===== src/rtl/pc_seq_pkg.sv =====
// Shared types and default constants for the program-counter sequencer.
// Optional compressed-instruction support: PC_SEQ_COMPRESSED_EN.
package pc_seq_pkg;

  localparam int PC_OP_W = 3;

  typedef enum logic [PC_OP_W-1:0] {
    OP_NOP    = 3'b000,
    OP_INC    = 3'b001,
    OP_ASSIGN = 3'b010,
    OP_RESET  = 3'b011,
    OP_MRET   = 3'b100
  } pc_op_t;

  typedef enum logic {
    ST_RUN     = 1'b0,
    ST_HANDLER = 1'b1
  } pc_state_t;

  localparam logic [31:0] DEF_RESET_VEC  = 32'h0000_0000;
  localparam logic [31:0] DEF_INT_BASE   = 32'h0000_0100;
  localparam int          DEF_NUM_INT    = 8;
  localparam int          DEF_VEC_STRIDE = 4;
  localparam int          DEF_INC_STEP   = 4;

endpackage


===== src/rtl/pc_seq_nxt.sv =====
// Combinational nominal-next PC and op error decode.
// PC_SEQ_COMPRESSED_EN adds inst_16 and relaxes alignment to 2 bytes.
module pc_seq_nxt
  import pc_seq_pkg::*;
#(
  parameter int              XLEN      = 32,
  parameter int              INC_STEP  = DEF_INC_STEP,
  parameter logic [XLEN-1:0] RESET_VEC = XLEN'(DEF_RESET_VEC)
) (
  input  logic [XLEN-1:0]    pc,
  input  logic [XLEN-1:0]    epc,
  input  logic [PC_OP_W-1:0] pc_op,
  input  logic [XLEN-1:0]    next_pc,
  input  logic               in_handler,
`ifdef PC_SEQ_COMPRESSED_EN
  input  logic               inst_16,
`endif
  output logic [XLEN-1:0]    nxt,
  output logic               mis_err,
  output logic               op_err,
  output logic               mret_ok
);

  logic            is_nop;
  logic            is_inc;
  logic            is_asg;
  logic            is_rst;
  logic            is_mret;
  logic            aligned;
  logic [XLEN-1:0] step;

  assign is_nop  = pc_op == OP_NOP;
  assign is_inc  = pc_op == OP_INC;
  assign is_asg  = pc_op == OP_ASSIGN;
  assign is_rst  = pc_op == OP_RESET;
  assign is_mret = pc_op == OP_MRET;

`ifdef PC_SEQ_COMPRESSED_EN
  assign aligned = next_pc[0] == 1'b0;
  assign step    = inst_16 ? XLEN'(2) : XLEN'(INC_STEP);
`else
  assign aligned = next_pc[1:0] == 2'b00;
  assign step    = XLEN'(INC_STEP);
`endif

  always_comb begin
    nxt     = pc;
    mis_err = 1'b0;
    op_err  = 1'b0;
    mret_ok = 1'b0;
    unique case (1'b1)
      is_nop: nxt = pc;
      is_inc: nxt = pc + step;
      is_asg: begin
        if (aligned) nxt = next_pc;
        else mis_err = 1'b1;
      end
      is_rst: nxt = RESET_VEC;
      is_mret: begin
        if (in_handler) begin
          nxt     = epc;
          mret_ok = 1'b1;
        end else begin
          op_err  = 1'b1;
        end
      end
      default: op_err = 1'b1;
    endcase
  end

endmodule


===== src/rtl/pc_seq.sv =====
// PC sequencer: PC/EPC registers, handler FSM, vectored interrupt entry.
// PC_SEQ_COMPRESSED_EN adds inst_16 and forces epc[0] to zero.
module pc_seq
  import pc_seq_pkg::*;
#(
  parameter int              XLEN       = 32,
  parameter logic [XLEN-1:0] RESET_VEC  = XLEN'(DEF_RESET_VEC),
  parameter logic [XLEN-1:0] INT_BASE   = XLEN'(DEF_INT_BASE),
  parameter int              NUM_INT    = DEF_NUM_INT,
  parameter int              VEC_STRIDE = DEF_VEC_STRIDE,
  parameter int              INC_STEP   = DEF_INC_STEP,
  localparam int             IDW        = $clog2(NUM_INT)
) (
  input  logic               clk,
  input  logic               rst_n,
  input  logic [PC_OP_W-1:0] pc_op,
  input  logic [XLEN-1:0]    next_pc,
  input  logic               int_req,
  input  logic [IDW-1:0]     int_id,
  input  logic               int_en,
`ifdef PC_SEQ_COMPRESSED_EN
  input  logic               inst_16,
`endif
  output logic [XLEN-1:0]    pc,
  output logic [XLEN-1:0]    epc,
  output logic               in_handler,
  output logic               int_ack,
  output logic               misalign_err,
  output logic               op_err
);

  pc_state_t       state_q, state_d;
  logic [XLEN-1:0] pc_q, pc_d;
  logic [XLEN-1:0] epc_q, epc_d;
  logic            ack_q, ack_d;
  logic            mis_q, mis_d;
  logic            oe_q, oe_d;

  logic [XLEN-1:0] nxt;
  logic [XLEN-1:0] vec_addr;
  logic            nxt_mis;
  logic            nxt_oe;
  logic            mret_ok;
  logic            is_rst;
  logic            take;

  pc_seq_nxt #(
    .XLEN      (XLEN),
    .INC_STEP  (INC_STEP),
    .RESET_VEC (RESET_VEC)
  ) u_nxt (
    .pc         (pc_q),
    .epc        (epc_q),
    .pc_op      (pc_op),
    .next_pc    (next_pc),
    .in_handler (state_q == ST_HANDLER),
`ifdef PC_SEQ_COMPRESSED_EN
    .inst_16    (inst_16),
`endif
    .nxt        (nxt),
    .mis_err    (nxt_mis),
    .op_err     (nxt_oe),
    .mret_ok    (mret_ok)
  );

  // int_id width already masks out-of-range sources
  assign vec_addr = INT_BASE + XLEN'(int_id) * XLEN'(VEC_STRIDE);
  assign is_rst   = pc_op == OP_RESET;
  assign take     = (state_q == ST_RUN) & int_req & int_en & ~is_rst;

  always_comb begin
    state_d = state_q;
    pc_d    = nxt;
    epc_d   = epc_q;
    ack_d   = 1'b0;
    mis_d   = nxt_mis;
    oe_d    = nxt_oe;
    unique case (1'b1)
      is_rst:  state_d = ST_RUN;
      take: begin
        state_d = ST_HANDLER;
`ifdef PC_SEQ_COMPRESSED_EN
        epc_d   = {nxt[XLEN-1:1], 1'b0};
`else
        epc_d   = nxt;
`endif
        pc_d    = vec_addr;
        ack_d   = 1'b1;
      end
      mret_ok: state_d = ST_RUN;
      default: ;
    endcase
  end

  always_ff @(posedge clk or negedge rst_n) begin
    if (!rst_n) begin
      state_q <= ST_RUN;
      pc_q    <= RESET_VEC;
      epc_q   <= '0;
      ack_q   <= 1'b0;
      mis_q   <= 1'b0;
      oe_q    <= 1'b0;
    end else begin
      state_q <= state_d;
      pc_q    <= pc_d;
      epc_q   <= epc_d;
      ack_q   <= ack_d;
      mis_q   <= mis_d;
      oe_q    <= oe_d;
    end
  end

  assign pc           = pc_q;
  assign epc          = epc_q;
  assign in_handler   = state_q == ST_HANDLER;
  assign int_ack      = ack_q;
  assign misalign_err = mis_q;
  assign op_err       = oe_q;

endmodule


===== config.mk =====
export PLATFORM = asap7
export DESIGN_NAME = pc_seq
export DESIGN_NICKNAME = d
export VERILOG_FILES = /design/src/rtl/pc_seq_pkg.sv /design/src/rtl/pc_seq_nxt.sv /design/src/rtl/pc_seq.sv
export SDC_FILE = /design/constraint.sdc
export NUM_CORES = 1
export LEC_CHECK = 0
export ABC_AREA = 1
export BUFFER_PORTS_ARGS = -buffer_cell BUFx2_ASAP7_75t_R
export CAP_MARGIN = 30
export CORE_ASPECT_RATIO = 1.2
export CORE_MARGIN = 2
export CORE_UTILIZATION = 35
export CORNER = BC
export DETAILED_ROUTE_END_ITERATION = 8
export PLACE_DENSITY = 0.58
export SLEW_MARGIN = 20
export SYNTH_ARGS = -nofsm -noshare
export SYNTH_HDL_FRONTEND = slang
export SYNTH_HIERARCHICAL = 1
export SYNTH_MINIMUM_KEEP_SIZE = 0
export SYNTH_SLANG_ARGS = --single-unit

===== constraint.sdc =====
# times in ps, capacitances in fF
create_clock -name clk -period 640 [get_ports clk]
set_clock_uncertainty 15 [all_clocks]
set_input_delay 96 -clock clk [delete_from_list [all_inputs] [get_ports clk]]
set_output_delay 96 -clock clk [all_outputs]
set_load 5 [all_outputs]

===== asap7_excerpts/config.mk =====
# Some lines of asap7/config.mk
# A value set with ?= is a default, which the design's own settings replace.
export DONT_USE_CELLS          = *x1p*_ASAP7* *xp*_ASAP7*
export DONT_USE_CELLS          += SDF* ICG*
export MIN_ROUTING_LAYER       ?= M2
export MIN_CLK_ROUTING_LAYER   ?= M4
export MAX_ROUTING_LAYER       ?= M7

===== asap7_excerpts/tech.lef =====
# Some lines of asap7/lef/asap7_tech_1x_201209.lef
LAYER M1
  TYPE ROUTING ;
  DIRECTION VERTICAL ;
  PITCH 0.036 ;
  WIDTH 0.018 ;
END M1
LAYER M2
  TYPE ROUTING ;
  DIRECTION HORIZONTAL ;
  WIDTH 0.018 ;
  PITCH 0.045 0.036 ;
END M2
LAYER M3
  TYPE ROUTING ;
  DIRECTION VERTICAL ;
  PITCH 0.036 ;
  WIDTH 0.018 ;
END M3
LAYER M4
  TYPE ROUTING ;
  DIRECTION HORIZONTAL ;
  PITCH 0.048 ;
  WIDTH 0.024 ;
END M4
LAYER M5
  TYPE ROUTING ;
  DIRECTION VERTICAL ;
  PITCH 0.048 ;
  WIDTH 0.024 ;
END M5
LAYER M6
  TYPE ROUTING ;
  DIRECTION HORIZONTAL ;
  PITCH 0.064 ;
  WIDTH 0.032 ;
END M6
LAYER M7
  TYPE ROUTING ;
  DIRECTION VERTICAL ;
  PITCH 0.064 ;
  WIDTH 0.032 ;
  TYPE ROUTING ;
  DIRECTION VERTICAL ;
END M7
# Some lines of asap7/lef/asap7sc7p5t_28_R_1x_220121a.lef
SITE asap7sc7p5t
  CLASS CORE ;
  SIZE 0.054 BY 0.270 ;
END asap7sc7p5t

===== asap7_excerpts/setRC.tcl =====
# Some lines of asap7/setRC.tcl
# kohm/um and fF/um, for estimates until the routed wires are extracted.
set_layer_rc -layer M2 -resistance 4.62311E-02 -capacitance 1.84542E-01
set_layer_rc -layer M3 -resistance 3.63251E-02 -capacitance 1.53955E-01
set_layer_rc -layer M4 -resistance 2.03083E-02 -capacitance 1.89434E-01
set_layer_rc -layer M5 -resistance 1.93005E-02 -capacitance 1.71593E-01
set_layer_rc -layer M6 -resistance 1.18619E-02 -capacitance 1.76146E-01
set_layer_rc -layer M7 -resistance 1.25311E-02 -capacitance 1.47030E-01
set_wire_rc -signal -resistance 3.23151E-02 -capacitance 1.73323E-01
set_wire_rc -clock -resistance 5.13971E-02 -capacitance 1.44549E-01

===== asap7_excerpts/cells.lib =====
/* Excerpt of the cell library that the flow read, with its values unchanged. Cells: for some kinds
   of gate, the type with the most instances after synthesis of the first run. Some cells of the
   worst setup path after synthesis of the first run are included. Some of that path's arcs have
   their delay table, in full. Units and nominal conditions, the same in each file, are given once.
   Other cells, attributes and tables are omitted. */
/* asap7/lib/NLDM/asap7sc7p5t_INVBUF_RVT_FF_nldm_220122.lib.gz */
library (asap7sc7p5t_INVBUF_RVT_FF_nldm_211120) {
  delay_model : table_lookup;
  capacitive_load_unit (1,ff);
  leakage_power_unit : "1pW";
  time_unit : "1ps";
  voltage_unit : "1V";
  nom_temperature : 0;
  nom_voltage : 0.77;
  operating_conditions (PVT_0P77V_0C) {
    process : 1;
    temperature : 0;
    voltage : 0.77;
  }
  lu_table_template (delay_template_7x7_x1) {
    variable_1 : input_net_transition;
    variable_2 : total_output_net_capacitance;
  }
  cell (BUFx3_ASAP7_75t_R) {
    area : 0.08748;
    pin (Y) {
      direction : output;
      function : "A";
      max_capacitance : 92.16;
      timing () {
        related_pin : "A";
        timing_sense : positive_unate;
        timing_type : combinational;
        cell_rise (delay_template_7x7_x1) {
          index_1 ("5, 10, 20, 40, 80, 160, 320");
          index_2 ("1.44, 2.88, 5.76, 11.52, 23.04, 46.08, 92.16");
          values ( \
            "11.5991, 13.2707, 16.1685, 21.4832, 31.7658, 52.1587, 92.8633", \
            "13.1278, 14.7776, 17.6644, 22.9715, 33.2555, 53.6453, 94.3518", \
            "15.8255, 17.495, 20.3944, 25.6585, 35.9459, 56.3511, 97.0527", \
            "19.397, 21.1285, 24.0605, 29.4169, 39.6587, 60.0748, 100.767", \
            "24.01, 25.8579, 28.8689, 34.2457, 44.549, 64.9698, 105.804", \
            "29.7434, 31.8028, 35.0564, 40.4207, 50.6544, 71.1613, 111.883", \
            "36.184, 38.5544, 42.1955, 48.0169, 58.3653, 78.6883, 119.356" \
          );
        }
      }
    }
    pin (A) {
      direction : input;
      capacitance : 0.693513;
      rise_capacitance : 0.693366;
      fall_capacitance : 0.693513;
    }
  }
  cell (INVx1_ASAP7_75t_R) {
    area : 0.04374;
    leakage_power () {
      value : 32.6162;
    }
    pin (Y) {
      direction : output;
      function : "!A";
      max_capacitance : 46.08;
    }
    pin (A) {
      direction : input;
      capacitance : 0.683716;
      rise_capacitance : 0.683678;
      fall_capacitance : 0.683716;
    }
  }
}
/* asap7/lib/NLDM/asap7sc7p5t_OA_RVT_FF_nldm_211120.lib.gz */
library (asap7sc7p5t_OA_RVT_FF_nldm_211120) {
  cell (OAI21x1_ASAP7_75t_R) {
    area : 0.11664;
    leakage_power () {
      value : 91.5746;
    }
    pin (Y) {
      direction : output;
      function : "(!A1 * !A2) + (!B)";
      max_capacitance : 46.08;
    }
    pin (A1) {
      direction : input;
      capacitance : 1.23921;
      rise_capacitance : 1.23921;
      fall_capacitance : 1.22492;
    }
    pin (A2) {
      direction : input;
      capacitance : 1.07892;
      rise_capacitance : 1.07761;
      fall_capacitance : 1.07892;
    }
    pin (B) {
      direction : input;
      capacitance : 1.37889;
      rise_capacitance : 1.37827;
      fall_capacitance : 1.37889;
    }
  }
}
/* asap7/lib/NLDM/asap7sc7p5t_SIMPLE_RVT_FF_nldm_211120.lib.gz */
library (asap7sc7p5t_SIMPLE_RVT_FF_nldm_250407) {
  lu_table_template (delay_template_7x7) {
    variable_1 : input_net_transition;
    variable_2 : total_output_net_capacitance;
  }
  cell (AND3x1_ASAP7_75t_R) {
    area : 0.08748;
    pin (Y) {
      direction : output;
      function : "(A * B * C)";
      max_capacitance : 46.08;
      timing () {
        related_pin : "B";
        timing_sense : positive_unate;
        timing_type : combinational;
        cell_rise (delay_template_7x7) {
          index_1 ("5, 10, 20, 40, 80, 160, 320");
          index_2 ("0.72, 1.44, 2.88, 5.76, 11.52, 23.04, 46.08");
          values ( \
            "16.7725, 19.377, 23.8259, 31.8249, 47.072, 77.2787, 137.556", \
            "17.7186, 20.3156, 24.7689, 32.771, 48.0234, 78.2219, 138.515", \
            "19.5793, 22.1907, 26.653, 34.652, 49.9277, 80.1295, 140.418", \
            "22.2795, 24.9614, 29.5257, 37.6974, 53.023, 83.2383, 143.532", \
            "26.2325, 28.9676, 33.5729, 41.7565, 57.2065, 87.5833, 147.897", \
            "31.7725, 34.6854, 39.4779, 47.7063, 63.1082, 93.4879, 153.993", \
            "39.2848, 42.629, 47.7858, 56.3258, 71.9671, 102.407, 162.912" \
          );
        }
      }
    }
    pin (A) {
      direction : input;
      capacitance : 0.653322;
      rise_capacitance : 0.652422;
      fall_capacitance : 0.653322;
    }
    pin (B) {
      direction : input;
      capacitance : 0.612447;
      rise_capacitance : 0.612447;
      fall_capacitance : 0.601276;
    }
    pin (C) {
      direction : input;
      capacitance : 0.645417;
      rise_capacitance : 0.645417;
      fall_capacitance : 0.633478;
    }
  }
  cell (NAND2x1_ASAP7_75t_R) {
    area : 0.08748;
    cell_leakage_power : 73.0228;
    leakage_power () {
      value : 73.0228;
    }
    pin (Y) {
      direction : output;
      function : "(!A) + (!B)";
      max_capacitance : 46.08;
      timing () {
        related_pin : "B";
        timing_sense : negative_unate;
        timing_type : combinational;
        cell_fall (delay_template_7x7) {
          index_1 ("5, 10, 20, 40, 80, 160, 320");
          index_2 ("0.72, 1.44, 2.88, 5.76, 11.52, 23.04, 46.08");
          values ( \
            "5.07962, 6.60964, 9.56679, 15.401, 26.994, 50.1675, 96.4414", \
            "6.2146, 8.04685, 11.0664, 16.9149, 28.5445, 51.6913, 98.0291", \
            "7.52647, 9.95867, 13.8238, 19.9753, 31.6101, 54.7895, 101.113", \
            "9.01385, 12.2779, 17.3905, 25.3686, 37.7962, 60.9974, 107.375", \
            "10.4924, 14.7092, 21.5665, 32.2384, 48.427, 73.4517, 119.847", \
            "11.2839, 16.9624, 26.0131, 40.2937, 61.8858, 94.5008, 144.766", \
            "10.0819, 17.6799, 29.8127, 48.5209, 77.6413, 121.129, 186.739" \
          );
        }
      }
    }
    pin (A) {
      direction : input;
      capacitance : 1.07898;
      rise_capacitance : 1.07898;
      fall_capacitance : 1.04531;
    }
    pin (B) {
      direction : input;
      capacitance : 1.08055;
      rise_capacitance : 1.07894;
      fall_capacitance : 1.08055;
    }
  }
  cell (NOR2x1_ASAP7_75t_R) {
    area : 0.08748;
    cell_leakage_power : 45.8729;
    leakage_power () {
      value : 45.8729;
    }
    pin (Y) {
      direction : output;
      function : "(!A * !B)";
      max_capacitance : 46.08;
    }
    pin (A) {
      direction : input;
      capacitance : 1.08944;
      rise_capacitance : 1.05275;
      fall_capacitance : 1.08944;
    }
    pin (B) {
      direction : input;
      capacitance : 1.10419;
      rise_capacitance : 1.10419;
      fall_capacitance : 1.10223;
    }
  }
}
/* asap7/lib/NLDM/asap7sc7p5t_SEQ_RVT_FF_nldm_220123.lib */
library (asap7sc7p5t_SEQ_RVT_FF_nldm_220123) {
  cell (DFFASRHQNx1_ASAP7_75t_R) {
    area : 0.37908;
    leakage_power () {
      value : 190.671;
    }
    pin (QN) {
      direction : output;
      function : "IQN";
      max_capacitance : 46.08;
    }
    pin (CLK) {
      direction : input;
      capacitance : 0.503152;
      rise_capacitance : 0.503152;
      fall_capacitance : 0.502958;
    }
    pin (D) {
      direction : input;
      capacitance : 0.623429;
      rise_capacitance : 0.623429;
      fall_capacitance : 0.620511;
    }
    pin (RESETN) {
      direction : input;
      capacitance : 0.802909;
      rise_capacitance : 0.802909;
      fall_capacitance : 0.800303;
    }
    pin (SETN) {
      direction : input;
      capacitance : 1.16446;
      rise_capacitance : 1.16211;
      fall_capacitance : 1.16446;
    }
    ff (IQN,IQNN) {
      clear : "!SETN";
      clocked_on : "CLK";
      next_state : "!D";
      preset : "!RESETN";
    }
  }
}

Word level (Yosys, flattened, before mapping) --
Cells that the tools add are included.
Storage, ports and cells: word-level logic and storage cells 34, register bits after elaboration 68, output and inout port bits 68, input port bits 42
Operators by class: add/subtract/negate cells 2, multiplexer cells 12, equal/unequal tests 4, bitwise logic cells 5, reductions and logical operators 5
Operators with widths (number):
- 32-bit case mux with 4 select lines | 1
- 32-bit 2-to-1 mux | 3
- 32-bit by 3-bit adder with 32-bit output, second input constant | 1
- 9-bit by 5-bit adder with 10-bit output, first input constant | 1
- 3-bit by 2-bit == test with 1-bit output, second input constant | 2
- 1-bit 2-to-1 mux | 6
- 1-bit case mux with 2 select lines | 2
- 4-bit OR reduction | 1
- 1-bit bitwise AND | 3
- 3-bit by 1-bit == test with 1-bit output, second input constant | 1
- 3-bit == test, second input constant | 1
- 3-bit logical NOT | 1
- 2-bit logical NOT | 1
- 1-bit NOT | 2
- 2-bit nonzero test | 1
- 2-bit OR reduction | 1

Longest topological paths before layout --
Gate-level depths: netlist of the first run.
depth in word-level cells 5, depth in mapped cells 12

Modules after synthesis --
Netlist of the first run, hierarchy kept.
Modules (own cells, without submodules):
- pc_seq | area each 47.283 µm², sequential area each 25.777 µm², instances 1, cells each 296
- pc_seq_nxt | area each 38.170 µm², sequential area each 0.000 µm², instances 1, cells each 395

Worst setup path after synthesis of the first run --
Ideal clock, no wire load.
path kind input -> register, start point input pc_op[0], end point register pc_q[2], in the netlist pc[2], library setup time 15.0 ps, arrival time 240.7 ps, slack 369.3 ps, cell stages on the path 10, buffers on the path 1, cell sequence INVx1 -> AND3x1 -> NAND2x1 -> INVx1 -> BUFx3 -> NAND2x1 -> NAND2x1 -> AO21x1 -> OAI21x1 -> NAND2x1
On the way: elaborated cells between the ends (all ways) 8
RTL lines:
- start, declared | line pc_seq.sv:16 | input logic [PC_OP_W-1:0] pc_op,
- 3-bit == test (tied with other cells) | line pc_seq_nxt.sv:36 | assign is_mret = pc_op == OP_MRET;
- 32-bit case mux with 4 select lines * | line pc_seq_nxt.sv:51 | unique case (1'b1)
- net nxt[2] | line pc_seq.sv:39 | logic [XLEN-1:0] nxt;
- 32-bit 2-to-1 mux * | line pc_seq.sv:78 | unique case (1'b1)
- net pc_d[2] | line pc_seq.sv:33 | logic [XLEN-1:0] pc_q, pc_d;
- end signal, assigned | line pc_seq.sv:105 | pc_q <= pc_d;
- end, declared | line pc_seq.sv:33
Mark *: on every way through the listed nets, which the timed path passes. The rest lies on a longest branch. A chain may end at the register's enable or synchronous reset.

Worst setup path after layout of the first run --
start point input pc_op[0], end point register pc_q[3], in the netlist pc[3]
Same word-level chain as after synthesis.

The excerpt's cells in the synthesized netlist of the first run --
Instances and area:
- NAND2x1 | number 124, area of all instances 10.848 µm²
- INVx1 | number 114, area of all instances 4.986 µm²
- NOR2x1 | number 80, area of all instances 6.998 µm²
- DFFASRHQNx1 | number 68, area of all instances 25.777 µm²
- OAI21x1 | number 61, area of all instances 7.115 µm²
- BUFx3 | number 17, area of all instances 1.487 µm²
- AND3x1 | number 6, area of all instances 0.525 µm²
- other types (24) | number 221, area of all instances 27.717 µm²
- all cells | number 691, area of all instances 85.453 µm²

Cell delays on the worst setup path before layout of the first run --
Ideal clock, no wire load.
Launch: path kind input -> register, input arrival 96.0 ps
Arc by arc:
- INVx1 | pins A->Y, edge in and out fall->rise, input slew 0.0 ps, output load 2.37 fF, cell delay 7.9 ps, arrival at the output 103.9 ps
- AND3x1 | pins B->Y, edge in and out rise->rise, input slew 15.0 ps, output load 4.47 fF, cell delay 30.1 ps, arrival at the output 134.0 ps
- NAND2x1 | pins B->Y, edge in and out rise->fall, input slew 30.4 ps, output load 1.38 fF, cell delay 10.9 ps, arrival at the output 145.0 ps
- INVx1 | pins A->Y, edge in and out fall->rise, input slew 14.3 ps, output load 2.60 fF, cell delay 13.3 ps, arrival at the output 158.2 ps
- BUFx3 | pins A->Y, edge in and out rise->rise, input slew 18.6 ps, output load 11.66 fF, cell delay 25.4 ps, arrival at the output 183.7 ps
- NAND2x1 | pins B->Y, edge in and out rise->fall, input slew 26.4 ps, output load 1.05 fF, cell delay 9.2 ps, arrival at the output 192.9 ps
- NAND2x1 | pins A->Y, edge in and out fall->rise, input slew 12.0 ps, output load 0.63 fF, cell delay 9.7 ps, arrival at the output 202.6 ps
- AO21x1 | pins B->Y, edge in and out rise->rise, input slew 10.3 ps, output load 2.71 fF, cell delay 17.5 ps, arrival at the output 220.1 ps
- OAI21x1 | pins B->Y, edge in and out rise->fall, input slew 19.8 ps, output load 1.05 fF, cell delay 10.6 ps, arrival at the output 230.6 ps
- NAND2x1 | pins A->Y, edge in and out fall->rise, input slew 13.3 ps, output load 0.62 fF, cell delay 10.1 ps, arrival at the output 240.7 ps
At the end point: arrival time 240.7 ps, data required time 610.0 ps, slack 369.3 ps

==> metrics, run 1 <==
P_leak=a little under 50 nW; total clock sinks=68; Max Root-Sink Buffers=2; initial DRC count=79; critical path depth=11; status=completed; Detail Route M4 WL=160 um; share of flip-flops with an asynchronous set or reset=100%; syn_area_per_cell=between 0.1 and 0.15 um2; post-cts sizing count=0; H-Tree Depth=3; Slew Viols, Final=0; CTS clock-pin slew for the worst setup and hold paths=18 ps; P&R area growth vs syn=14.7%; TritonCTS Buffers=9; Hold-fix buffers, CTS=0; routability cong.=0.542; Worst Setup Path Type=primary input to flip-flop; DRT M2 WL=843 um; post-CTS setup buffers=0; Die W=18.3 um; top cells by area in the synthesized netlist=DFFASRHQNx1, NAND2x1, NAND3x1; Mapped Cells=691; CP bufs+invs=4; ant diodes=0; Ports=110; #FFs+latches synth=68; core area=approximately 240 um2; crit-path max cell delay=78 ps; DRC=0; Cells after DPL=954; Yosys cell types=31; IO buf count=109; Max FO, Critical Path=20; final std cells w/o fill=between 900 and 1000; Critical Path RT=approximately 660 ps; cell taking the most area after synthesis=DFFASRHQNx1; clock root buffer=BUFx4; Worst-Skew Late Latency=50 ps; worst relative slew slack=31.1%; post-synthesis sequential area ratio=30.2%; largest net degree at the start of global routing=43; FF-to-FF path depth=8; Avg WL per Cell=roughly 2.3 um; max-cap violation count=0; CTS tree=built; CP endpoint kind=flip-flop; Via Count=6146; Min-Delay Path Class=flip-flop to flip-flop; share of cells above drive strength 1=approximately 23%; Final Setup Violations=0; Initial Utilization=a little over a third; worst slew pin tran=approximately 220 ps; crit path max-delay cell type=INVx1; Yosys Warn Count=33; RSZ-0062 raised after global routing=false; Tcrit/Tclk final=54.3%; Hold Path Depth=3; FP Rows=62; setup_tns=0 ps; Cell Chain, Critical Path=BUFx2 > INVx1 > NOR2x1 > NAND2x1 > BUFx3 > INVx1 > AND3x1 > AOI21x1 > NAND3x1 > OAI21x1 > NAND2x1; Post-DRT Antenna Nets=0; number of nets in the layout=883; Final Hold Fails=0; Top Metal Used=M5; power per cell area=about 5600 mW/mm2; kind of cell adding the most delay to the critical path=buffers and inverters; GRT Total Usage=6.74%; number of vias per cell=approximately 6.3; FMAX=2880 MHz; ys flop type=DFFASRHQNx1; Die Y=21.1 um; global-route wire length before repair=3.28 mm; Worst Setup Start Kind=primary input; DRT Pass-1 Iters=4; Max VDD drop=1.64 mV; vias in the first global route=5811; mapped cell area=85.5 um2; hpwl dp=1.62 mm; M3 Wirelength=1.09 mm; Final min period=348 ps; post-synth top area share=a little over 30%; remaining global-route overflow=0; Worst EP arrival=367 ps; Total Die Area=~390 um2; total wire length=roughly 2.2 mm
[cells by family (layout without fill, tap and decap cells)]
kind of cell	Yosys count	after routing	share of synthesized area, %
AO/OA/AOI/OAI	141	141	19.7
XOR/XNOR	2	2	0.375
buffers and inverters	157	245	11.0
flip-flops	68	68	30.2
other	1	68	0.0512
AND/OR/NAND/NOR	322	322	38.7
[cells in the mapped netlist, types with 3 or more instances]
| master | count |
|---|---|
| AOI22x1 | 10 |
| AND2x2 | 42 |
| OAI21x1 | 61 |
| AOI211x1 | 11 |
| AO21x1 | 25 |
| BUFx3 | 17 |
| NOR3x1 | 5 |
| DFFASRHQNx1 | 68 |
| BUFx12f | 3 |
| NAND2x1 | 124 |
| INVx2 | 4 |
| NOR2x1 | 80 |
| NAND2x2 | 3 |
| INVx1 | 114 |
| BUFx2 | 11 |
| BUFx6f | 7 |
| NOR2x2 | 7 |
| NAND3x1 | 47 |
| AOI21x1 | 28 |
| OAI22x1 | 4 |
| AND3x1 | 6 |
[worst register-to-register path, stage delays in order, from the launching register on]
cell and delay [ps]:
DFFASRHQNx1 56, INVx1 44, INVx1 42, NOR2x1 78, AOI22x1 36, NAND2x1 13, AO21x1 18, OAI21x1 11
NAND2x1 14
[registers in the layout, indices dropped and copies added (netlist names)]
| name | flops |
|---|---|
| op_err | 1 |
| epc | 32 |
| int_ack | 1 |
| misalign_err | 1 |
| in_handler | 1 |
| pc | 32 |
[per-stage QoR]
stage	worst slack, ps	power (mW)	cell area (um2)	hold WS (ps)	util (%)
after global placement	250	0.419	96.0	32.1	40.4
after CTS	297	0.555	98.1	32.8	41.2
after global routing	283	0.571	98.1	34.8	41.2
after floorplan	369	0.371	88.4	44.7	-
final	292	0.551	98.1	32.5	41.2
after detailed placement	246	0.420	96.0	32.6	40.4
[worst paths after layout]
| check | startpoint | to | slack (ps) |
|---|---|---|---|
| hold / removal | epc[29] | epc[29] | 32 |
| max in group asynchronous | rst_n | pc[4] | 484 |
| setup / recovery | pc_op[0] | pc[3] | 292 |
| setup reg to reg | in_handler | pc[4] | 298 |
| hold reg to reg | epc[29] | epc[29] | 32 |
| min in group asynchronous | rst_n | int_ack | 39 |
[per-layer routing]
metal / track usage, % / up-vias
M1: - / 2381
M2: 13.8 / 3462
M3: 14.0 / 233
M4: 2.67 / 70
M5: 2.28 / 0
M6: 0 / 0
M7: 0 / -
[cell type report]
type / instances / area (um2)
Fill cell: 1384 / 140
Clock inverter: 2 / 0.146
Multi-Input combinational cell: 465 / 50.3
Tap cell: 124 / 3.62
Tie cell: 68 / 2.97
Sequential cell: 68 / 25.8
Clock buffer: 14 / 1.87
Inverter: 118 / 5.22
Timing Repair Buffer: 111 / 8.12
[cell usage in the layout, fill, tap and decap left out, drive strengths merged, types with 4 or more instances in the layout]
cell	Yosys	routed
NOR3	5	5
INV	118	120
AOI21	28	28
OAI22	4	4
BUF	39	125
AOI211	11	11
DFFASRHQN	68	68
AND3	6	6
NAND2	127	127
AO21	25	25
AOI22	10	10
NAND3	49	49
OAI21	61	61
TIEHI	1	68
NOR2	87	87
AND2	43	43
[power breakdown]
part           total (mW)  internal, mW  switching, mW  leakage, nW
Sequential          0.155         0.147        0.00812         7.12
Clock               0.138        0.0754         0.0623         1.66
Combinational       0.258        0.0779          0.180         40.4
(Power assumes the default switching activity.)
==> run 2, diff against run 1 <==
- clock period: 640 -> 337 ps (I/O delays scaled with it)
==> run 2 against run 1 <==
Critical endpoint is now epc[11]. Via count rose by 2.7%. Count of clock-buffer cells in the layout fell by 2. Sequential share of layout area fell by 0.36 points. First-iteration DRC count rose by 48%.
==> metrics, run 2 (synthesized netlist as in run 1, its figures left out) <==
FMAX=~3900 MHz; kind of cell adding the most delay to the critical path=simple AND/OR/NAND/NOR gates; core area=238 um2 (unchanged); Min-Delay Path Class=primary input to asynchronous set/reset pin; Int Pwr=0.554 mW (+85%); clock root buffer=BUFx4; CP endpoint kind=flip-flop; setup_tns=0 ps (unchanged); worst slew pin tran=133 ps (-87.5 ps); Cell Chain, Critical Path=INVx1 > INVx1 > AOI22x1 > NAND2x2 > BUFx3 > NAND2x1 > NAND3x1 > NAND3x1 > NAND2x1; Total Die Area=386 um2 (unchanged); M3 Wirelength=1.14 mm (+4.7%); Via Count=6312 (+2.7%); largest net degree at the start of global routing=36 (-16%); H-Tree Depth=3 (unchanged); Top Metal Used=M5; status=completed; IO buf count=109 (unchanged); Initial Utilization=35.9% (unchanged); crit-path max cell delay=56 ps (-22 ps); TritonCTS Buffers=9 (unchanged); Comb power frac=48.3% (+1.4 points); post-cts sizing count=0 (unchanged); total wire length=2.22 mm (+1.9%); Worst Setup Start Kind=flip-flop; commonest non-fill, non-tap cell in the layout=NAND2x1; commonest cells after routing, fill and taps aside=NAND2x1, INVx1, BUFx2; Clk network pwr share=23.2% (-1.8 points); vias in the first global route=5974 (+2.8%); routability cong.=0.544 (+0.44%); Final Setup Violations=0 (unchanged); Final min period=256 ps; Sw Share=46.3% (+0.82 points); DRT Pass-1 Iters=4 (unchanged); Reg power frac=28.5% (+0.4 points); number of vias per cell=6.40 (+1.0%); initial DRC count=117 (+48%); P&R area growth vs syn=16.3%; number of nets in the layout=900 (+1.9%); Worst EP arrival=275 ps (-92 ps); Post-DRT Antenna Nets=0 (unchanged); FP Rows=62 (unchanged); power per cell area=10400 mW/mm2 (+85%); sw power=0.478 mW (+91%); share of cells above drive strength 1=24.0% (+1.4 points); Detail Route M4 WL=161 um (+0.63%); global-route wire length before repair=3.39 mm (+3.5%); total power=1.03 mW (+87%); Max VDD drop=2.66 mV (+63%); CTS clock-pin slew for the worst setup and hold paths=17 ps (about the same); FF-to-FF setup slack=81 ps (-217 ps); FF/Latch Area=25.8 um2 (unchanged); multi-input combinational cell area=50.3 um2 (unchanged); crit path max-delay cell type=DFFASRHQNx1; max-cap violation count=0 (unchanged); P_leak=50.7 nW (+3.0%); Die W=18.3 um (unchanged); DRT M2 WL=844 um (+0.12%); Slew Viols, Final=0 (unchanged); Critical Path RT=356 ps (-304 ps); Die Y=21.1 um (unchanged); Worst Setup Path Type=flip-flop to flip-flop; total clock sinks=68 (unchanged); RSZ-0062 raised after global routing=false; fillers=1347 (-2.7%); Max Root-Sink Buffers=2 (unchanged); Hold-fix buffers, CTS=0 (unchanged); remaining global-route overflow=0 (unchanged); hpwl dp=1.70 mm (+5.4%); CTS tree=built; post-CTS setup buffers=0 (unchanged); Avg WL per Cell=2.26 um (+0.22%); DRC=0 (unchanged); Ports=110 (unchanged); worst relative slew slack=58.4% (+27 points); Final Hold Fails=0 (unchanged); Worst-Skew Late Latency=48 ps (-2 ps); GRT Total Usage=6.99% (+0.24 points); ant diodes=0 (unchanged); Tcrit/Tclk final=76.0%; CP bufs+invs=3 (-1); Max FO, Critical Path=12 (-40%)
run 2: cell types whose count changed in the layout (fill, tap and decap cells not counted):
cell    delta
INVx3      +1
BUFx12     -1
BUFx3     +15
BUFx6f     +2
BUFx2      -1
run 2: per-stage QoR:
step                      std cells  hold WS (ps)  instance area (um2)  utilization [%]  worst slack, ps
final                           986         0.662                 99.4             41.8             81.0
after global routing            986        0.0490                 99.4             41.8             71.8
after CTS                       986          1.01                 99.4             41.8             81.9
after detailed placement        971          32.3                 97.6             41.1             55.8
after global placement          971          32.0                 97.6             41.1             60.3
after floorplan                 758          18.6                 88.4                -             75.9
run 2: final timing paths:
path,startpoint,cells after the start,to
max,in_handler,9,epc[11]
min,rst_n,1,int_ack
max reg2reg,in_handler,9,epc[11]
min reg2reg,epc[24],3,epc[24]
max in group asynchronous,rst_n,2,pc[15]
min in group clk,int_id[1],3,pc[3]
run 2: power groups by stage:
stage / registers (mW) / clock network (mW) / logic, mW
global route: 0.297 / 0.251 / 0.524
CTS: 0.295 / 0.241 / 0.505
global placement: 0.301 / 0 / 0.503
finish: 0.294 / 0.239 / 0.498
floorplan: 0.300 / 0 / 0.405
detailed placement: 0.301 / 0 / 0.504
run 2: metal layers:
layer | track usage, % | up-vias
M7 | 0 | -
M4 | 2.38 | 72
M3 | 14.8 | 275
M6 | 0 | 0
M1 | - | 2414
M2 | 14.5 | 3551
M5 | 2.06 | 0
run 2: cell type report:
class                           count  area share, %
Clock buffer                       12           1.57
Clock inverter                      3          0.220
Tap cell                          124           3.64
Multi-Input combinational cell    465           50.6
Sequential cell                    68           25.9
Timing Repair Buffer              128           9.78
Tie cell                           68           2.99
Inverter                          118           5.25
==> run 3, diff against run 2 <==
- ABC_AREA: 1 -> 0
- PLACE_DENSITY: 0.58 -> 0.59
- clock period: 337 -> 265 ps (I/O delays scaled with it)
==> run 3 against run 2 <==
Core utilization is 3.6 points higher. Critical path depth is 1 lower. Global-route usage rose by 0.078 points. Combinational power up 28%. Design area is 18% lower. Synthesized area decreased by 24%. Critical path type unchanged. Critical endpoint is now epc[31].
==> metrics, run 3 <==
setup_tns=0 ps (unchanged); core area=180 um2 (-24%); Post-DRT Antenna Nets=0 (unchanged); post-synth top area share=39.8% (+9.6 points); Mapped Cells=489 (-29%); Detail Route M4 WL=167 um (+3.7%); DRT Pass-1 Iters=3 (-1); post-cts sizing count=0 (unchanged); cell with the most instances after synthesis=INVx1; routability cong.=0.552 (+1.4%); ys flop type=DFFASRHQNx1; sw power=0.564 mW (+18%); Max Root-Sink Buffers=2 (unchanged); M3 usage=15.0% (+0.19 points); Die Y=18.9 um (-10%); H-Tree Depth=3 (unchanged); Reg power frac=29.8% (+1.3 points); Yosys Warn Count=33 (unchanged); IO buf count=109 (unchanged); final non-filler cell area=81.5 um2 (-18%); Worst Setup Start Kind=flip-flop; worst slew pin tran=125 ps (-8.26 ps); share of flip-flops with an asynchronous set or reset=100% (unchanged); largest net degree at the start of global routing=38 (+5.6%); DRC=0 (unchanged); CP endpoint kind=flip-flop; max-cap violation count=0 (unchanged); P_leak=42.9 nW (-15%); Via Count=5497 (-13%); worst relative slew slack=61.0% (+2.6 points); DRT M2 WL=616 um (-27%); number of nets in the layout=725 (-19%); mapped cell area=64.8 um2 (-24%); Final min period=260 ps (+4.08 ps); global-route wire length before repair=2.76 mm (-19%); number of vias per cell=6.91 (+7.9%); post-CTS setup buffers=0 (unchanged); Slew Viols, Final=0 (unchanged); routing usage on M2=13.4% (-1.1 points); commonest cells after routing, fill and taps aside=BUFx2, INVx1, DFFASRHQNx1, TIEHIx1, AO21x1; status=completed; Die W=16.4 um (-10%); post-synthesis sequential area ratio=39.8% (+9.6 points); clock root buffer=BUFx4; Worst Setup Path Type=flip-flop to flip-flop; FP Rows=54 (-13%); Sw Share=41.3% (-5.0 points); Max FO, Critical Path=7 (-5); commonest non-fill, non-tap cell in the layout=BUFx2; Cells after DPL=774 (-20%); WHS=0.789 ps (+0.127 ps); M3 Wirelength=932 um (-18%); Commonest cells post-synth=INVx1, DFFASRHQNx1, AO21x1; Total Die Area=310 um2 (-20%); Yosys cell types=39 (+26%); Ports=110 (unchanged); multi-input combinational cell area=32.0 um2 (-37%); FF/Latch Area=25.8 um2 (unchanged); Max VDD drop=3.60 mV (+35%); ant diodes=0 (unchanged); total clock sinks=68 (unchanged); Final Hold Fails=0 (unchanged); Initial Utilization=36.1% (+0.13 points); Most Crowded Layer GR=M3; GRT Total Usage=7.06% (+0.078 points); cell taking the most area after synthesis=DFFASRHQNx1; vias in the first global route=5137 (-14%); RSZ-0062 raised after global routing=false; GR Layer Usage M4=2.49% (+0.11 points); Comb power frac=46.7% (-1.6 points); final std cells w/o fill=796 (-19%); Final Setup Violations=0 (unchanged); top cells by area in the synthesized netlist=DFFASRHQNx1, AO21x1, AND3x1; power per cell area=16700 mW/mm2 (+61%); total wire length=1.83 mm (-18%); Critical Path RT=282 ps (-74 ps); Avg WL per Cell=2.29 um (+1.6%); CTS clock-pin slew for the worst setup and hold paths=16 ps (about the same); #FFs+latches synth=68 (unchanged); CTS tree=built; Worst EP arrival=278 ps (+3 ps); Int Pwr=0.800 mW (+44%); fillers=1000 (-26%); TritonCTS Buffers=9 (unchanged); share of cells above drive strength 1=35.6% (+12 points); Clk network pwr share=23.5% (+0.3 points); Hold-fix buffers, CTS=6 (+6); initial DRC count=142 (+21%); total power=1.36 mW (+32%); hpwl dp=1.37 mm (-20%); Min-Delay Path Class=primary input to asynchronous set/reset pin; placed cell area=79.1 um2 (-19%); remaining global-route overflow=0 (unchanged); P&R area growth vs syn=25.9%; Worst-Skew Late Latency=48 ps (about the same); Tcrit/Tclk final=98.2% (+22 points); syn_area_per_cell=0.132 um2 (+7.1%); FF-to-FF setup slack=5 ps (-76 ps); FMAX=3840 MHz (-1.6%)
[run 3: cell families after synthesis]
kind of cell / share of synthesized area [%]
AO/OA/AOI/OAI: 23.3
XOR/XNOR: 1.78
flip-flops: 39.8
buffers and inverters: 10.8
other: 0.0676
AND/OR/NAND/NOR: 24.3
[run 3: path summary, 6_finish.rpt]
check / from / end / cells past startpoint
setup / recovery: pc[6] / epc[31] / 8
hold / removal: rst_n / pc[3] / 2
setup reg to reg: pc[6] / epc[31] / 8
hold reg to reg: epc[31] / epc[31] / 2
max in group asynchronous: rst_n / pc[5] / 3
min in group clk: next_pc[17] / pc[17] / 4
[run 3: power by group through the flow]
stage | combinational (mW) | clock [mW] | sequential (mW)
floorplan | 0.468 | 0 | 0.415
global placement | 0.635 | 0 | 0.415
detailed placement | 0.637 | 0 | 0.416
CTS | 0.641 | 0.323 | 0.407
global route | 0.666 | 0.336 | 0.410
finish | 0.636 | 0.320 | 0.407
[run 3: layout make-up]
| type | instances | share of cell area (%) |
|---|---|---|
| Inverter | 90 | 4.95 |
| Sequential cell | 68 | 31.6 |
| Tie cell | 68 | 3.65 |
| Multi-Input combinational cell | 298 | 39.2 |
| Clock inverter | 2 | 0.197 |
| Clock buffer | 14 | 2.27 |
| Tap cell | 108 | 3.86 |
| Timing Repair Buffer | 148 | 14.3 |
[run 3: critical path: stages, from the launching register on]
cell and delay (ps):
DFFASRHQNx1 40, INVx1 19, AND5x2 37, AND2x2 25, AND5x1 31, XOR2x2 27
AO211x2 21, AND3x1 17, AO21x1 12
[run 3: routing by layer]
| metal | vias to the layer above | part of all wire (%) |
|---|---|---|
| M7 | - | 0 |
| M6 | 0 | 0 |
| M5 | 0 | 5.9 |
| M4 | 83 | 9.2 |
| M3 | 339 | 51 |
| M2 | 3065 | 34 |
| M1 | 2010 | - |
[run 3: per-stage QoR]
| stage | setup WS [ps] | utilization (%) |
|---|---|---|
| floorplan | 1.17 | - |
| global placement | 5.37 | 44.1 |
| detailed placement | 3.31 | 44.1 |
| CTS | 6.84 | 45.4 |
| global route | 0.484 | 45.4 |
| finish | 4.88 | 45.4 |
